--- src/rtl/req_pkg.sv ---
// ---------------------------------------------------------------------------
// req_pkg
//   Shared constants and types for the request pending latch that sits in
//   front of the 4-to-2 priority encoder.
//
//   Contents:
//     N            number of request lines (matches encoder input width)
//     IDX_W        width of the acknowledge index returned by the encoder
//     SYNC_STAGES  synchroniser depth per request line (>= 2)
//     CNT_W        width of the saturating event counter
//     PC_W         width needed to hold a popcount of N bits
//     req_vec_t    one bit per request line
//     req_idx_t    encoded line index
//     popcount     number of set bits in a req_vec_t
// ---------------------------------------------------------------------------
package req_pkg;

  localparam int N           = 4;
  localparam int IDX_W       = 2;
  localparam int SYNC_STAGES = 2;
  localparam int CNT_W       = 8;
  localparam int PC_W        = $clog2(N + 1);

  typedef logic [N-1:0]     req_vec_t;
  typedef logic [IDX_W-1:0] req_idx_t;

  localparam logic [CNT_W-1:0] CNT_MAX = '1;

  function automatic logic [PC_W-1:0] popcount(input req_vec_t v);
    logic [PC_W-1:0] acc;
    acc = '0;
    for (int i = 0; i < N; i++) begin
      acc = acc + {{(PC_W-1){1'b0}}, v[i]};
    end
    return acc;
  endfunction

endpackage : req_pkg

--- src/rtl/sync_edge_det.sv ---
// ---------------------------------------------------------------------------
// sync_edge_det
//   Single-bit synchroniser followed by a history flop and a rising-edge
//   detector. The raw input is sampled through STAGES flops; rise_o is high
//   for exactly one clk cycle each time the synchronised level goes 0 -> 1.
//
//   Ports:
//     clk     in   clock
//     rst_n   in   asynchronous active-low reset (all flops to 0)
//     d_i     in   raw asynchronous level
//     rise_o  out  one-cycle pulse on a synchronised rising edge
//
//   All flops reset to 0, so a line already high when reset is released
//   looks like a fresh rising edge and produces one event.
// ---------------------------------------------------------------------------
module sync_edge_det #(
  parameter int STAGES = 2
) (
  input  logic clk,
  input  logic rst_n,
  input  logic d_i,
  output logic rise_o
);

  logic [STAGES-1:0] sync_q;
  logic [STAGES-1:0] sync_d;
  logic              hist_q;
  logic              hist_d;

  always_comb begin
    sync_d = {sync_q[STAGES-2:0], d_i};
    hist_d = sync_q[STAGES-1];
  end

  always_ff @(posedge clk or negedge rst_n) begin
    if (!rst_n) begin
      sync_q <= '0;
      hist_q <= 1'b0;
    end else begin
      sync_q <= sync_d;
      hist_q <= hist_d;
    end
  end

  // Edge detection only looks at the last synchroniser stage, which is the
  // first point where the level is guaranteed stable in the clk domain.
  assign rise_o = sync_q[STAGES-1] & ~hist_q;

endmodule : sync_edge_det

--- src/rtl/req_pending_latch.sv ---
// ---------------------------------------------------------------------------
// req_pending_latch
//   Upstream stage of the 4-to-2 priority encoder. Raw request lines are
//   synchronised, rising edges are detected, and each event is held as a
//   sticky pending bit until the encoder's index acknowledges it.
//
//   Ports:
//     clk          in   clock, all state updates on rising edge
//     rst_n        in   asynchronous active-low reset
//     req_i        in   raw asynchronous request levels
//     mask_i       in   per-line enable for recording new edges
//     ack_valid_i  in   acknowledge strobe
//     ack_idx_i    in   line index to acknowledge (encoder output)
//     ovf_clr_i    in   clear all overflow flags
//     pend_o       out  sticky pending bits, drive encoder a[3:0]
//     any_pend_o   out  OR of pending bits, aligned with pend_o
//     ovf_o        out  sticky per-line overflow (event lost) flags
//     ack_err_o    out  one-cycle pulse: ack hit a non-pending line
//     evt_cnt_o    out  saturating count of recorded events
//
//   Acknowledge handshake: ack_valid_i is a strobe with no back-pressure.
//   Every clk edge on which ack_valid_i is high is one acknowledge of line
//   ack_idx_i; it clears that pending bit if set, otherwise it raises
//   ack_err_o on the following cycle and changes nothing else. Back-to-back
//   strobes are independent acknowledges, one line each.
// ---------------------------------------------------------------------------
module req_pending_latch
  import req_pkg::*;
(
  input  logic             clk,
  input  logic             rst_n,
  input  req_vec_t         req_i,
  input  req_vec_t         mask_i,
  input  logic             ack_valid_i,
  input  req_idx_t         ack_idx_i,
  input  logic             ovf_clr_i,
  output req_vec_t         pend_o,
  output logic             any_pend_o,
  output req_vec_t         ovf_o,
  output logic             ack_err_o,
  output logic [CNT_W-1:0] evt_cnt_o
);

  // -------------------------------------------------------------------------
  // Per-line synchroniser and rising-edge detector
  // -------------------------------------------------------------------------
  req_vec_t rise;

  for (genvar gi = 0; gi < N; gi++) begin : g_sync
    sync_edge_det #(
      .STAGES (SYNC_STAGES)
    ) u_sync_edge_det (
      .clk    (clk),
      .rst_n  (rst_n),
      .d_i    (req_i[gi]),
      .rise_o (rise[gi])
    );
  end

  // -------------------------------------------------------------------------
  // State
  // -------------------------------------------------------------------------
  req_vec_t         pend_q,    pend_d;
  req_vec_t         ovf_q,     ovf_d;
  logic             any_q,     any_d;
  logic             ack_err_q, ack_err_d;
  logic [CNT_W-1:0] cnt_q,     cnt_d;

  req_vec_t         set_v;
  req_vec_t         clr_v;
  logic [PC_W-1:0]  set_cnt;
  logic [CNT_W:0]   cnt_sum;

  always_comb begin
    set_v     = '0;
    clr_v     = '0;
    pend_d    = pend_q;
    ovf_d     = ovf_q;
    any_d     = any_q;
    ack_err_d = 1'b0;
    set_cnt   = '0;
    cnt_sum   = '0;
    cnt_d     = cnt_q;

    // Mask only gates new events; bits already pending are untouched.
    set_v = rise & mask_i;

    // Only a pending bit can be cleared, and at most one per strobe.
    if (ack_valid_i) begin
      clr_v[ack_idx_i] = pend_q[ack_idx_i];
    end

    // set wins over clr: when both hit the same line the ack consumes the
    // old event and the new one stays pending, so nothing is lost.
    pend_d = set_v | (pend_q & ~clr_v);

    // An event is lost only when it arrives on an already pending line that
    // is not being acknowledged this cycle. A loss in the same cycle as
    // ovf_clr_i still leaves the flag set.
    ovf_d = (ovf_clr_i ? '0 : ovf_q) | (set_v & pend_q & ~clr_v);

    any_d = |pend_d;

    ack_err_d = ack_valid_i & ~pend_q[ack_idx_i];

    // One spare bit on the sum catches the carry out for saturation.
    set_cnt = popcount(set_v);
    cnt_sum = {1'b0, cnt_q} + {{(CNT_W+1-PC_W){1'b0}}, set_cnt};
    cnt_d   = cnt_sum[CNT_W] ? CNT_MAX : cnt_sum[CNT_W-1:0];
  end

  always_ff @(posedge clk or negedge rst_n) begin
    if (!rst_n) begin
      pend_q    <= '0;
      ovf_q     <= '0;
      any_q     <= 1'b0;
      ack_err_q <= 1'b0;
      cnt_q     <= '0;
    end else begin
      pend_q    <= pend_d;
      ovf_q     <= ovf_d;
      any_q     <= any_d;
      ack_err_q <= ack_err_d;
      cnt_q     <= cnt_d;
    end
  end

  assign pend_o     = pend_q;
  assign any_pend_o = any_q;
  assign ovf_o      = ovf_q;
  assign ack_err_o  = ack_err_q;
  assign evt_cnt_o  = cnt_q;

endmodule : req_pending_latch

--- config.mk ---
export PLATFORM = ihp-sg13g2
export DESIGN_NAME = req_pending_latch
export DESIGN_NICKNAME = d
export VERILOG_FILES = /design/src/rtl/req_pkg.sv /design/src/rtl/sync_edge_det.sv /design/src/rtl/req_pending_latch.sv
export SDC_FILE = /design/constraint.sdc
export NUM_CORES = 1
export LEC_CHECK = 0
export ABC_CLOCK_PERIOD_IN_PS = 2000
export BUFFER_PORTS_ARGS = -buffer_cell sg13g2_buf_2
export CORE_MARGIN = 22
export CORE_UTILIZATION = 25
export CTS_CLUSTER_SIZE = 8
export DETAILED_ROUTE_END_ITERATION = 10
export SETUP_SLACK_MARGIN = 0.3
export SLEW_MARGIN = 10
export SYNTH_ARGS = -nofsm -noshare
export SYNTH_HDL_FRONTEND = slang
export SYNTH_SLANG_ARGS = --single-unit
--- constraint.sdc ---
create_clock -name clk -period 2 [get_ports clk]
set_clock_uncertainty 0.05 [all_clocks]
set_input_delay 0.1 -clock clk [delete_from_list [all_inputs] [get_ports clk]]
set_output_delay 0.1 -clock clk [all_outputs]
set_load 0.01 [all_outputs]
Word-level counts from Yosys, hierarchy flattened
Cells that the tools add are included.
{"block": "word_totals", "inputBits": 14, "regBits": 30}
{"block": "classes", "n_addsub": 4, "bitwise_logic": 18, "n_reduce_logical": 2, "muxes": 7, "n_lt_le_gt_ge": 2}
{"operator": "AND 4 bit", "n": 5}
{"operator": "adder 8 x 3 -> 9 bit", "n": 1}
{"operator": "2-to-1 mux 4 bit", "n": 2}
{"operator": "2-to-1 mux 8 bit", "n": 1}
{"operator": "bitwise OR 4 bit", "n": 2}
{"operator": "AND 1 bit", "n": 5}
{"operator": "NOT 1 bit", "n": 5}
{"operator": "NOT 4 bit", "n": 1}
{"operator": "OR reduction 4 bit", "n": 1}
{"operator": "adder 2 x 1 -> 3 bit", "n": 1}
{"operator": "adder 3 x 1 -> 3 bit", "n": 1}
{"operator": "< comparator 2 x 3 -> 1 bit (second input constant)", "n": 1}
{"operator": "adder 1 x 1 -> 2 bit", "n": 1}
{"operator": "binary-select mux 1 bit (select 2 bit)", "n": 1}
{"operator": "demux 1 bit (select 2 bit)", "n": 1}
{"operator": "greater-or-equal comparator 2 x 1 -> 1 bit (second input constant)", "n": 1}
{"operator": "2-to-1 mux 1 bit", "n": 2}
{"operator": "logical AND 1 bit", "n": 1}

Logic depth before layout (Yosys ltp)
Gate-level depths: netlist of the first run.
{"block": "logic_depth", "ltp_word": 10, "ltp_mapped": 7}

By module
Synthesis of the first run repeated with hierarchy kept, for this count alone.
{"block": "hier_totals", "hier_cells": 118, "area_unflattened_um2": 2358.6}
{"module": "req_pending_latch", "cells_each": 102, "area_each_um2": 1719.9, "n_inst": 1}
{"module": "sync_edge_det", "cells_each": 4, "area_each_um2": 159.7, "n_inst": 4}

Worst setup path after synthesis of the first run
No wires, ideal clock.
{"block": "synth_timing", "kind": "register -> register", "startpoint": "register g_sync[1].u_sync_edge_det.hist_q", "endpoint": "register cnt_q[4] (netlist: evt_cnt_o[4])", "path_stages_with_launch": 8, "required_time_ps": 1831, "synth_period_minus_slack_ps": 1204, "setup_ps": 119, "t_arrival_ps": 1035, "n_path_buf": 1, "path_slack_ps": 796, "path_cell_list": "dfrbpq_1 nand3b_1 buf_4 o21ai_1 nand4_1 nand3b_1 nand4_1 mux2_1"}
{"block": "synth_between", "elab_chain_cells": 8}
{"element": "start: declaration", "line_no": "sync_edge_det.sv:27", "text": "logic hist_q;"}
{"element": "start signal: assignment", "line_no": "sync_edge_det.sv:41", "text": "hist_q <= hist_d;"}
{"element": "NOT 1 bit", "line_no": "sync_edge_det.sv:47", "text": "assign rise_o = sync_q[STAGES-1] & ~hist_q;"}
{"element": "AND 1 bit", "line_no": "sync_edge_det.sv:47"}
{"element": "AND 4 bit", "line_no": "req_pending_latch.sv:86", "text": "set_v = rise & mask_i;"}
{"element": "adder 1 x 1 -> 2 bit", "line_no": "req_pkg.sv:33", "text": "acc = acc + {{(PC_W-1){1'b0}}, v[i]};"}
{"element": "adder 2 x 1 -> 3 bit", "line_no": "req_pkg.sv:33"}
{"element": "adder 3 x 1 -> 3 bit", "line_no": "req_pkg.sv:33"}
{"element": "adder 8 x 3 -> 9 bit", "line_no": "req_pending_latch.sv:108", "text": "cnt_sum = {1'b0, cnt_q} + {{(CNT_W+1-PC_W){1'b0}}, set_cnt};"}
{"element": "2-to-1 mux 8 bit", "line_no": "req_pending_latch.sv:109", "text": "cnt_d = cnt_sum[CNT_W] ? CNT_MAX : cnt_sum[CNT_W-1:0];"}
{"element": "via cnt_d[4]", "line_no": "req_pending_latch.sv:67", "text": "logic [CNT_W-1:0] cnt_q, cnt_d;"}
{"element": "end signal: assignment", "line_no": "req_pending_latch.sv:124", "text": "cnt_q <= cnt_d;"}
{"element": "end: declaration", "line_no": "req_pending_latch.sv:67"}
The timed path passes the listed nets, and every way through them passes these cells.

Worst setup path after layout of the first run
{"block": "layout_timing", "startpoint": "register g_sync[1].u_sync_edge_det.sync_q[1]", "endpoint": "register cnt_q[3] (netlist: evt_cnt_o[3])"}
{"block": "layout_between", "elab_chain_cells": 7}
{"element": "start: declaration", "line_no": "sync_edge_det.sv:25", "text": "logic [STAGES-1:0] sync_q;"}
{"element": "start signal: assignment", "line_no": "sync_edge_det.sv:40", "text": "sync_q <= sync_d;"}
{"element": "AND 1 bit", "line_no": "sync_edge_det.sv:47"}
{"element": "AND 4 bit", "line_no": "req_pending_latch.sv:86"}
{"element": "adder 1 x 1 -> 2 bit", "line_no": "req_pkg.sv:33"}
{"element": "adder 2 x 1 -> 3 bit", "line_no": "req_pkg.sv:33"}
{"element": "adder 3 x 1 -> 3 bit", "line_no": "req_pkg.sv:33"}
{"element": "adder 8 x 3 -> 9 bit", "line_no": "req_pending_latch.sv:108"}
{"element": "2-to-1 mux 8 bit", "line_no": "req_pending_latch.sv:109"}
{"element": "via cnt_d[3]", "line_no": "req_pending_latch.sv:67"}
The timed path passes the listed nets, and every way through them passes these cells.

==> results of run 1 <==
per-layer routing:
metal,share of wire [%],track usage (%),wire length [µm],up-vias
Metal5,0,0,0,-
Metal1,-,-,-,487
Metal4,1.3,0,51,0
Metal2,55,7.55,2100,368
Metal3,44,4.63,1700,6
worst reg2reg max path: stages (launching register included):
cell	delay [ns]
dfrbpq_1	0.18
nand3b_1	0.25
o21ai_1	0.20
nand4_1	0.21
nand3b_1	0.16
nand3_1	0.16
mux2_1	0.17
area by class of cell:
class / count / area share, %
sequential: 30 / 52.8
multi-input combinational: 68 / 26.8
timing repair buffer: 41 / 14.3
clock buffer: 9 / 4.69
inverter: 5 / 0.978
clock inverter: 2 / 0.391
power breakdown:
group          switching, mW  internal, mW
logic                  0.110         0.129
clock network          0.136         0.167
registers             0.0581         0.918
metrics by stage:
step                      cell area [µm²]  hold slack [ns]
after floorplan                      2280           0.0822
after global routing                 2780           0.0407
after global placement               2560            0.134
after detailed placement             2560            0.134
final                                2780           0.0460
after CTS                            2780           0.0351
state kept, by name (all words and copies together), names as in the netlist:
| name | count |
|---|---|
| ack_err_o | 1 |
| g_sync.u_sync_edge_det.sync_q | 8 |
| any_pend_o | 1 |
| ovf_o | 4 |
| g_sync.u_sync_edge_det.hist_q | 4 |
| evt_cnt_o | 8 |
| pend_o | 4 |
placed cells by master (no fill, tap or decap):
| cell | count |
|---|---|
| nor3_1 | 1 |
| dfrbpq_1 | 30 |
| and3_1 | 1 |
| or4_1 | 1 |
| mux2_1 | 7 |
| o21ai_1 | 13 |
| buf_4 | 9 |
| a21oi_1 | 2 |
| nand2_1 | 14 |
| nand3b_1 | 5 |
| and2_1 | 2 |
| buf_2 | 31 |
| nand3_1 | 2 |
| nor2_2 | 1 |
| xnor2_1 | 4 |
| nand2b_1 | 7 |
| inv_1 | 7 |
| mux4_1 | 1 |
| nand4_1 | 6 |
| buf_1 | 5 |
| nor2b_1 | 1 |
| dlygate4sd3_1 | 5 |
cells by family (layout without fill, tap and decap cells):
logic type	count (synthesis)	after routing	synth area share, %
flops	30	30	64.5
simple gates	41	41	17.0
buf+inv	8	57	2.79
compound gates	15	15	5.97
mux	8	8	7.25
xor+xnor	4	4	2.55
what timing repair did:
action / 4_1_cts / 5_1_grt
gates resized for setup: 0 / 0
endpoints found under the hold margin: 5 / 0
hold buffers: 5 / 0
worst paths after layout:
kind / startpoint / to / slack, ns
setup / recovery: g_sync[1].u_sync_edge_det.sync_q[1] / evt_cnt_o[3] / 0.51
hold / removal: ovf_clr_i / ovf_o[0] / 0.05
setup reg to reg: g_sync[1].u_sync_edge_det.sync_q[1] / evt_cnt_o[3] / 0.51
hold reg to reg: g_sync[2].u_sync_edge_det.sync_q[0] / g_sync[2].u_sync_edge_det.sync_q[1] / 0.14
max in group asynchronous: rst_n / ack_err_o / 1.39
min in group asynchronous: rst_n / g_sync[3].u_sync_edge_det.sync_q[0] / 0.06
==> metrics.txt, run 1 <==
Setup TNS=0 ns; fin util=a little under a third; Pins Over Slew Limit=0; Peak VDD IR=2.14 mV; DRT Pass-1 Iters=4; Skew-Pair Late Insertion Delay=0.22 ns; area of the multi-input gates=approximately 750 µm²; Post-Synthesis Net Count=120; HP Class=in2reg; crit-path most repeated cell=nand3b_1; Layout Cells excl Fill=around 160; CP top delay family=simple AND/OR/NAND/NOR gates; clock-pin slew on the worst setup and hold paths=around 0.04 ns; pre-CTS setup slack=approximately 0.51 ns; CP required=between 2 and 2.5 ns; post-synthesis sequential area ratio=64.5%; RSZ-0062 raised after global routing=no; Setup crit end kind=register; number of global-route vias before repair=between 800 and 900; top post-synthesis cells by area=dfrbpq_1 (64%), mux2_1 (5.6%), o21ai_1 (5.2%); Worst path depth=6; pins over their fanout limit=0; DRC Markers=0; Yosys warning count=1; Final period util=~75%; top_reg_cell synth=dfrbpq_1; Cells after DPL=about 140; Fmax=between 600 and 700 MHz; Vias=861; Netlist Area Pre-Place=approximately 2300 µm²; Synth Area per Inst=around 21 µm²; Row Count=25; Die ar.=19500 µm²; antenna cells=0; Worst path max stage delay=approximately 0.25 ns; Hold Path Stages=3; crit-path cells=nand3b_1 > o21ai_1 > nand4_1 > nand3b_1 > nand3_1 > mux2_1; cell area power density=around 550 nW/µm²; Die X-Extent=between 100 and 150 µm; largest net degree at the start of global routing=9; Tot Pwr=between 1.5 and 2 mW; Fillers=around 590; Starting Density=25.4%; share of cells above drive strength 1=26.5%; Worst Reg-to-Reg Cells=6; initial DRC count=38; vias per cell=approximately 5.6; slowest CP cell=nand3b_1; IO Count=32; number of max-cap violations=0; normalized max-slew margin=roughly 90%; I/O Buffers=31; Placer Congestion=0.497; worst slew pin tran=~0.27 ns; Post-CTS Setup Bufs=0; final hold viol count=0; Setup WS post-layout=0.507 ns; initial antenna violation count=0; Final Net Count=169; Setup crit start kind=register; worst-path fanout max=7; crit path buf inv count=0; Synth top area share=64.5%; DP HPWL=approximately 3100 µm; Core Area=about 9000 µm²; Worst EP arrival=around 1.5 ns; top cell type by total area after synthesis=dfrbpq_1; gr ovfl total=0; # Taps=0; root buf cell=buf_4; leakage=approximately 400 nW; WL per Instance=24.9 µm; area grow syn2layout=22.1%; CTS buffer count=9; shortest period the worst path allows=approximately 1.5 ns; first-pass GRT wire length=5850 µm; clock buffer depth=2; Synth top cells by count=dfrbpq_1 (30), nand2_1 (14), o21ai_1 (13); CTS H-tree depth=3; WS Path Type=reg2reg; Syn Inst Count=around 110; Die Ht=139 µm; run status=completed; Yosys reg bits=30; synth unique cells=20; Setup violations, final=0; FF+latch area=about 1500 µm²; top-count cell post-synth=dfrbpq_1; Post-DRT Antenna Nets=0; Tot GR Track Use=approximately 3%; clock sink count=30; CTS tree=done; aggregate routed wire length=3850 µm
Power figures use the tool's default switching activity.
==> inputs of run 2 (changes only) <==
--- a/config.mk
+++ b/config.mk
@@ -5,7 +5,7 @@
 export SDC_FILE = /design/constraint.sdc
 export NUM_CORES = 1
 export LEC_CHECK = 0
-export ABC_CLOCK_PERIOD_IN_PS = 2000
+export ABC_CLOCK_PERIOD_IN_PS = 1400
 export BUFFER_PORTS_ARGS = -buffer_cell sg13g2_buf_2
 export CORE_MARGIN = 22
 export CORE_UTILIZATION = 25
==> constraint.sdc (replaced) <==
create_clock -name clk -period 1.4 [get_ports clk]
set_clock_uncertainty 0.05 [all_clocks]
set_input_delay 0.07 -clock clk [delete_from_list [all_inputs] [get_ports clk]]
set_output_delay 0.07 -clock clk [all_outputs]
set_load 0.01 [all_outputs]
==> run 2 against run 1 <==
Via count increased by 6.5%; die area is the same; largest cell class unchanged; largest power group unchanged; critical path type unchanged; first-iteration DRC count increased by 21%; final cell count increased by 5.2%; global-route usage rose by 0.18 points; highest routed layer unchanged; clock power is 43% higher; fmax rose by 13%.
==> metrics.txt, run 2 (same netlist as run 1, synthesis figures left out) <==
Setup violations, final=0 (unchanged); root buf cell=buf_4 (unchanged); initial DRC count=46 (was 38); Post-DRT Antenna Nets=0 (unchanged); DRT Pass-1 Iters=4 (unchanged); Core Area=8980 µm² (unchanged); commonest non-fill, non-tap cells in the layout=buf_2 (32), dfrbpq_1 (30), nand2_1 (14) (was buf_2 (31), dfrbpq_1 (30), nand2_1 (14)); Worst EP arrival=1.36 ns (was 1.54 ns); Die ar.=19500 µm² (unchanged); Vias=917 (was 861); number of global-route vias before repair=894 (was 864); Final Net Count=177 (was 169); Skew-Pair Late Insertion Delay=0.21 ns (was 0.22 ns); Fmax=759 MHz (was 670 MHz); IO Count=32 (unchanged); shortest period the worst path allows=1.32 ns (was 1.49 ns); aggregate routed wire length=4080 µm (was 3850 µm); Fillers=587 (was 594); Pins Over Slew Limit=0 (unchanged); crit path buf inv count=0 (unchanged); CTS buffer count=9 (unchanged); crit-path cells=nand3b_1 > o21ai_1 > nand4_1 > nand3b_1 > nand4_1 > mux2_1 (was nand3b_1 > o21ai_1 > nand4_1 > nand3b_1 > nand3_1 > mux2_1); clock-pin slew on the worst setup and hold paths=0.04 ns (about the same); CP top delay family=simple AND/OR/NAND/NOR gates (unchanged); CTS H-tree depth=3 (unchanged); Final period util=94.1% (was 74.7%); RSZ-0062 raised after global routing=yes (was no); WS Path Type=reg2reg (unchanged); # Taps=0 (unchanged); gr ovfl total=0 (unchanged); area grow syn2layout=24.8% (was 22.1%); initial antenna violation count=0 (unchanged); DRC Markers=0 (unchanged); antenna cells=0 (unchanged); worst slew pin tran=0.216 ns (was 0.271 ns); Setup crit start kind=register (unchanged); number of max-cap violations=0 (unchanged); HP Class=in2reg (unchanged); I/O Buffers=31 (unchanged); run status=completed (unchanged); placed cell areas=2590 µm² (was 2560 µm²); share of cells above drive strength 1=25.8% (was 26.5%); clock sink count=30 (unchanged); FF+latch area=1470 µm² (unchanged); CP required=1.44 ns (was 2.04 ns); Starting Density=25.4% (unchanged); fin area=2840 µm² (was 2780 µm²); cell area power density=767 nW/µm² (was 546 nW/µm²); largest net degree at the start of global routing=9 (unchanged); Tot GR Track Use=3.13% (was 2.96%); slowest CP cell=dfrbpq_1 (was nand3b_1); Die Ht=139 µm (unchanged); Setup crit end kind=register (unchanged); Peak VDD IR=3.83 mV (was 2.14 mV); DP HPWL=3140 µm (was 3060 µm); Placer Congestion=0.490 (was 0.497); most common library cell in the layout ignoring fill and taps=buf_2 (unchanged); Worst path max stage delay=0.18 ns (was 0.25 ns); Row Count=25 (unchanged); worst-path fanout max=5 (was 7); first-pass GRT wire length=6070 µm (was 5850 µm); Die X-Extent=139 µm (unchanged); worst hold slack=0.0120 ns (was 0.0460 ns); CTS tree=done (unchanged); final hold viol count=0 (unchanged); vias per cell=5.63 (was 5.55); area of the multi-input gates=746 µm² (unchanged); WL per Instance=25.0 µm (was 24.9 µm); clock buffer depth=2 (unchanged); leakage=399 nW (was 401 nW); pins over their fanout limit=0 (unchanged); normalized max-slew margin=91.4% (was 89.2%)
==> run 2: changes by cell type in the layout (fill, tap and decap cells not counted), sizes merged <==
cell  previous run  this run
buf             45        53
==> run 2: worst paths after layout <==
path	slack, ns	cells after the start	end	startpoint
max in group asynchronous	0.89	3	g_sync[3].u_sync_edge_det.sync_q[1]	rst_n
worst min-delay path	0.01	3	ovf_o[3]	ovf_clr_i
min in group asynchronous	0.04	1	evt_cnt_o[7]	rst_n
worst min register to register	0.14	0	g_sync[1].u_sync_edge_det.sync_q[1]	g_sync[1].u_sync_edge_det.sync_q[0]
worst max-delay path	0.08	6	evt_cnt_o[4]	g_sync[3].u_sync_edge_det.sync_q[1]
worst max register to register	0.08	6	evt_cnt_o[4]	g_sync[3].u_sync_edge_det.sync_q[1]
==> run 2: area by class of cell <==
cell class	instances	area share [%]
Multi-Input combinational cell	68	26.2
Sequential cell	30	51.7
Inverter	5	0.957
Clock buffer	9	4.59
Clock inverter	2	0.383
Timing Repair Buffer	49	16.1
==> run 2: stage by stage <==
stage	utilization, %	TNS (ns)	worst slack (ns)	cells	total power, mW
after global routing	31.7	-0.0188	-0.0115	163	2.29
after global placement	28.8	0	0.105	143	1.75
after CTS	31.6	0	0.127	162	2.21
final	31.7	0	0.0831	163	2.18
after floorplan	-	0	0.213	106	1.59
after detailed placement	28.8	0	0.0743	143	1.76
==> run 2: timing repair <==
action | in CTS | in global routing
hold endpoints to repair | 5 | 0
setup buffers | 3 | 1
gates resized for setup | 1 | 0
hold buffers | 5 | 0
pin swaps | 4 | 3
endpoints found under the setup margin | 8 | 8
==> run 2: layer usage <==
layer	wire (µm)	part of all wire [%]	GRT usage, %
Metal3	1800	44	4.98
Metal4	92	2.3	0
Metal2	2190	54	7.91
Metal5	0	0	0
==> run 2: report_power, final <==
| part | switching (mW) | internal, mW |
|---|---|---|
| clock | 0.196 | 0.239 |
| combinational | 0.160 | 0.186 |
| sequential | 0.0869 | 1.31 |
| total | 0.443 | 1.74 |
==> run 2: worst register-to-register path: cells and delay by family (launching register included) <==
kind               cells  stage delay [ns]
DFF                    1             0.18
AOI/OAI and AO/OA      1             0.18
and+or+nand+nor        4             0.62
muxes                  1             0.16
==> inputs of run 3 (changes only) <==
--- a/config.mk
+++ b/config.mk
@@ -5,12 +5,14 @@
 export SDC_FILE = /design/constraint.sdc
 export NUM_CORES = 1
 export LEC_CHECK = 0
+export ABC_AREA = 1
 export ABC_CLOCK_PERIOD_IN_PS = 1400
 export BUFFER_PORTS_ARGS = -buffer_cell sg13g2_buf_2
 export CORE_MARGIN = 22
 export CORE_UTILIZATION = 25
 export CTS_CLUSTER_SIZE = 8
 export DETAILED_ROUTE_END_ITERATION = 10
+export PLACE_DENSITY = 0.43
 export SETUP_SLACK_MARGIN = 0.3
 export SLEW_MARGIN = 10
 export SYNTH_ARGS = -nofsm -noshare
==> run 3 against run 2 <==
Flip-flop and latch count did not move; fmax is 5.1% lower; first-iteration DRC count fell by 70%; clock-buffer cell count unchanged; final cell count is 15% higher; setup slack worse by 0.071 ns; core utilization is 1.1 points higher; routed wire length about the same; area after synthesis about the same; critical path depth up 7; non-clock buffer count increased by 5; critical path type unchanged; largest power group unchanged.
==> metrics.txt, run 3 <==
run status=completed (unchanged); largest net degree at the start of global routing=9 (unchanged); Placer Congestion=0.499 (was 0.490); DRT Metal2 WL=2010 µm (was 2190 µm); Pins Over Slew Limit=0 (unchanged); Metal3 Usage GRT=5.59% (was 4.98%); DP HPWL=3200 µm (was 3140 µm); normalized max-slew margin=92.3% (was 91.4%); shortest period the worst path allows=1.39 ns (was 1.32 ns); Setup violations, final=0 (unchanged); initial DRC count=14 (was 46); routed wl Metal3=2050 µm (was 1800 µm); CTS buffer count=9 (unchanged); DRT Pass-1 Iters=2 (was 4); Tot Pwr=2.27 mW (was 2.18 mW); final hold viol count=0 (unchanged); Vias=938 (was 917); area grow syn2layout=29.2% (was 24.8%); Reg2Reg Setup Slack=0.01 ns (was 0.08 ns); Worst EP arrival=1.44 ns (was 1.36 ns); Netlist Area Pre-Place=2280 µm² (about the same); WL Metal4=26 µm (was 92 µm); worst hold slack=0.0236 ns (was 0.0120 ns); Core Area=8980 µm² (unchanged); aggregate routed wire length=4080 µm (about the same); first-pass GRT wire length=6420 µm (was 6070 µm); IO Count=32 (unchanged); synth unique cells=22 (was 20); Setup TNS=0 ns (unchanged); WS Path Type=reg2reg (unchanged); Post-Synthesis Net Count=136 (was 120); worst reg2reg path endpoint=evt_cnt_o[3] (was evt_cnt_o[4]); reg2reg start=g_sync[0].u_sync_edge_det.sync_q[1] (was g_sync[3].u_sync_edge_det.sync_q[1]); Peak VDD IR=5.03 mV (was 3.83 mV); Post-DRT Antenna Nets=0 (unchanged); Fillers=620 (was 587); # Taps=0 (unchanged); clock-pin slew on the worst setup and hold paths=0.04 ns (about the same); initial antenna violation count=0 (unchanged); Skew-Pair Late Insertion Delay=0.22 ns (was 0.21 ns); Synth top area share=64.5% (about the same); leakage=387 nW (was 399 nW); Die X-Extent=139 µm (about the same); grt Metal4 use=0% (unchanged); Yosys reg bits=30 (unchanged); Layout Cells excl Fill=187 (was 163); DRC Markers=0 (unchanged); RSZ-0062 raised after global routing=yes (unchanged); pre-CTS setup slack=-0.0253 ns (was 0.0743 ns); CTS tree=done (unchanged); Tot GR Track Use=3.24% (was 3.13%); Yosys warning count=1 (unchanged); Final period util=99.2% (was 94.1%); Die Ht=139 µm (about the same); top cell type by total area after synthesis=dfrbpq_1 (unchanged); most used routing layer in global routing=Metal2 (unchanged); commonest non-fill, non-tap cells in the layout=buf_2 (32), dfrbpq_1 (29), inv_1 (21), nand2_1 (21), buf_1 (16) (was buf_2 (32), dfrbpq_1 (30), nand2_1 (14)); top-count cell post-synth=dfrbpq_1 (unchanged); most common library cell in the layout ignoring fill and taps=buf_2 (unchanged); share of cells above drive strength 1=29.9% (was 25.8%); Worst Reg-to-Reg Cells=13 (was 6); Starting Density=25.4% (about the same); CTS H-tree depth=3 (unchanged); Synth Area per Inst=18.7 µm² (was 21.5 µm²); number of global-route vias before repair=1036 (was 894); Fmax=720 MHz (was 759 MHz); Metal2 Track Usage GR=7.58% (was 7.91%); worst-path fanout max=6 (was 5); Final Net Count=201 (was 177); root buf cell=buf_4 (unchanged); cell area power density=770 nW/µm² (was 767 nW/µm²); fin area=2940 µm² (was 2840 µm²); Syn Inst Count=122 (was 106); I/O Buffers=31 (unchanged); top post-synthesis cells by area=dfrbpq_1 (65%), nand2_1 (7.0%), inv_1 (4.5%) (was dfrbpq_1 (64%), mux2_1 (5.6%), o21ai_1 (5.2%)); clock sink count=30 (unchanged); vias per cell=5.02 (was 5.63); Die ar.=19400 µm² (was 19500 µm²); antenna cells=0 (unchanged); pins over their fanout limit=0 (unchanged); fin util=32.7% (was 31.7%); Setup WS post-layout=0.0116 ns (was 0.0831 ns); HP Class=in2async (was in2reg); WL per Instance=21.8 µm (was 25.0 µm); number of max-cap violations=0 (unchanged); gr ovfl total=0 (unchanged); Row Count=25 (unchanged); Setup crit start kind=register (unchanged); worst slew pin tran=0.194 ns (was 0.216 ns); clock buffer depth=2 (unchanged); Synth top cells by count=dfrbpq_1 (30), nand2_1 (22), inv_1 (19) (was dfrbpq_1 (30), nand2_1 (14), o21ai_1 (13)); placed cell areas=2620 µm² (was 2590 µm²); Cells after DPL=162 (was 143); post-synthesis sequential area ratio=64.5% (about the same); top_reg_cell synth=dfrbpq_1 (unchanged); CP required=1.46 ns (was 1.44 ns); Setup crit end kind=register (unchanged)
[run 3: cell types whose count changed in the layout (fill, tap and decap cells not counted), sizes merged, moves of 4 or more]
cell   previous run  this run
a21oi             2         7
buf              53        57
inv               7        22
mux2              7         0
nand2            14        23
nand3             2         8
nand4             6         1
nor2              1         6
nor2b             1         6
o21ai            13         6
[run 3: area by class of cell]
type                       instances  area, µm²  share of cell area, %
multi-input combinational         72        709                   24.1
sequential                        30       1470                   50.0
clock buffer                       9        131                   4.44
clock inverter                     2       10.9                  0.370
timing repair buffer              54        504                   17.1
inverter                          20        114                   3.89
[run 3: cells by family (layout without fill, tap and decap cells)]
family / count (synthesis) / in the layout / synth area share, %
simple gates: 53 / 53 / 21.0
flops: 30 / 30 / 64.5
buf+inv: 20 / 85 / 5.02
compound gates: 13 / 13 / 5.66
xor+xnor: 6 / 6 / 3.82
[run 3: power breakdown]
part	total (mW)	internal, mW	switching [mW]
clock network	0.439	0.238	0.200
registers	1.39	1.32	0.0701
logic	0.433	0.223	0.210
total	2.27	1.78	0.481
[run 3: worst max-delay path, stage by stage, from the launching register on]
cell and delay [ns]:
dfrbpq_1 0.19, nand2_1 0.06, nor2b_2 0.06, nand2_2 0.07, inv_1 0.05, a21oi_2 0.04, xnor2_1 0.12, nor2b_2 0.14
nor2b_2 0.05, buf_1 0.07, nor4_2 0.09, nand4_1 0.11, buf_2 0.13, nand2_1 0.04
[run 3: timing repair]
| item | in CTS | in global routing |
|---|---|---|
| setup buffers | 5 | 3 |
| hold buffers | 6 | 0 |
| hold endpoints to repair | 7 | 0 |
| gates resized for setup | 4 | 2 |
| endpoints found under the setup margin | 8 | 8 |
| pin swaps | 5 | 4 |
[run 3: how the worst max path moves through the flow]
stage | startpoint | depth (start not counted) | to | slack, ns
2_1_floorplan | g_sync[0].u_sync_edge_det.hist_q | 12 | evt_cnt_o[6] | 0.1
3_3_place_gp | g_sync[2].u_sync_edge_det.sync_q[1] | 10 | evt_cnt_o[0] | 0.03
3_5_place_dp | g_sync[2].u_sync_edge_det.sync_q[1] | 11 | evt_cnt_o[6] | -0.03
4_1_cts | g_sync[0].u_sync_edge_det.sync_q[1] | 13 | evt_cnt_o[6] | -0.01
5_1_grt | g_sync[0].u_sync_edge_det.hist_q | 13 | evt_cnt_o[6] | -0.11
6_report | g_sync[0].u_sync_edge_det.sync_q[1] | 13 | evt_cnt_o[3] | 0.01
[run 3: per-layer routing]
layer | vias to the layer above | share of wire (%)
Metal1 | 541 | -
Metal2 | 395 | 49
Metal3 | 2 | 50
Metal4 | 0 | 0.64
Metal5 | - | 0
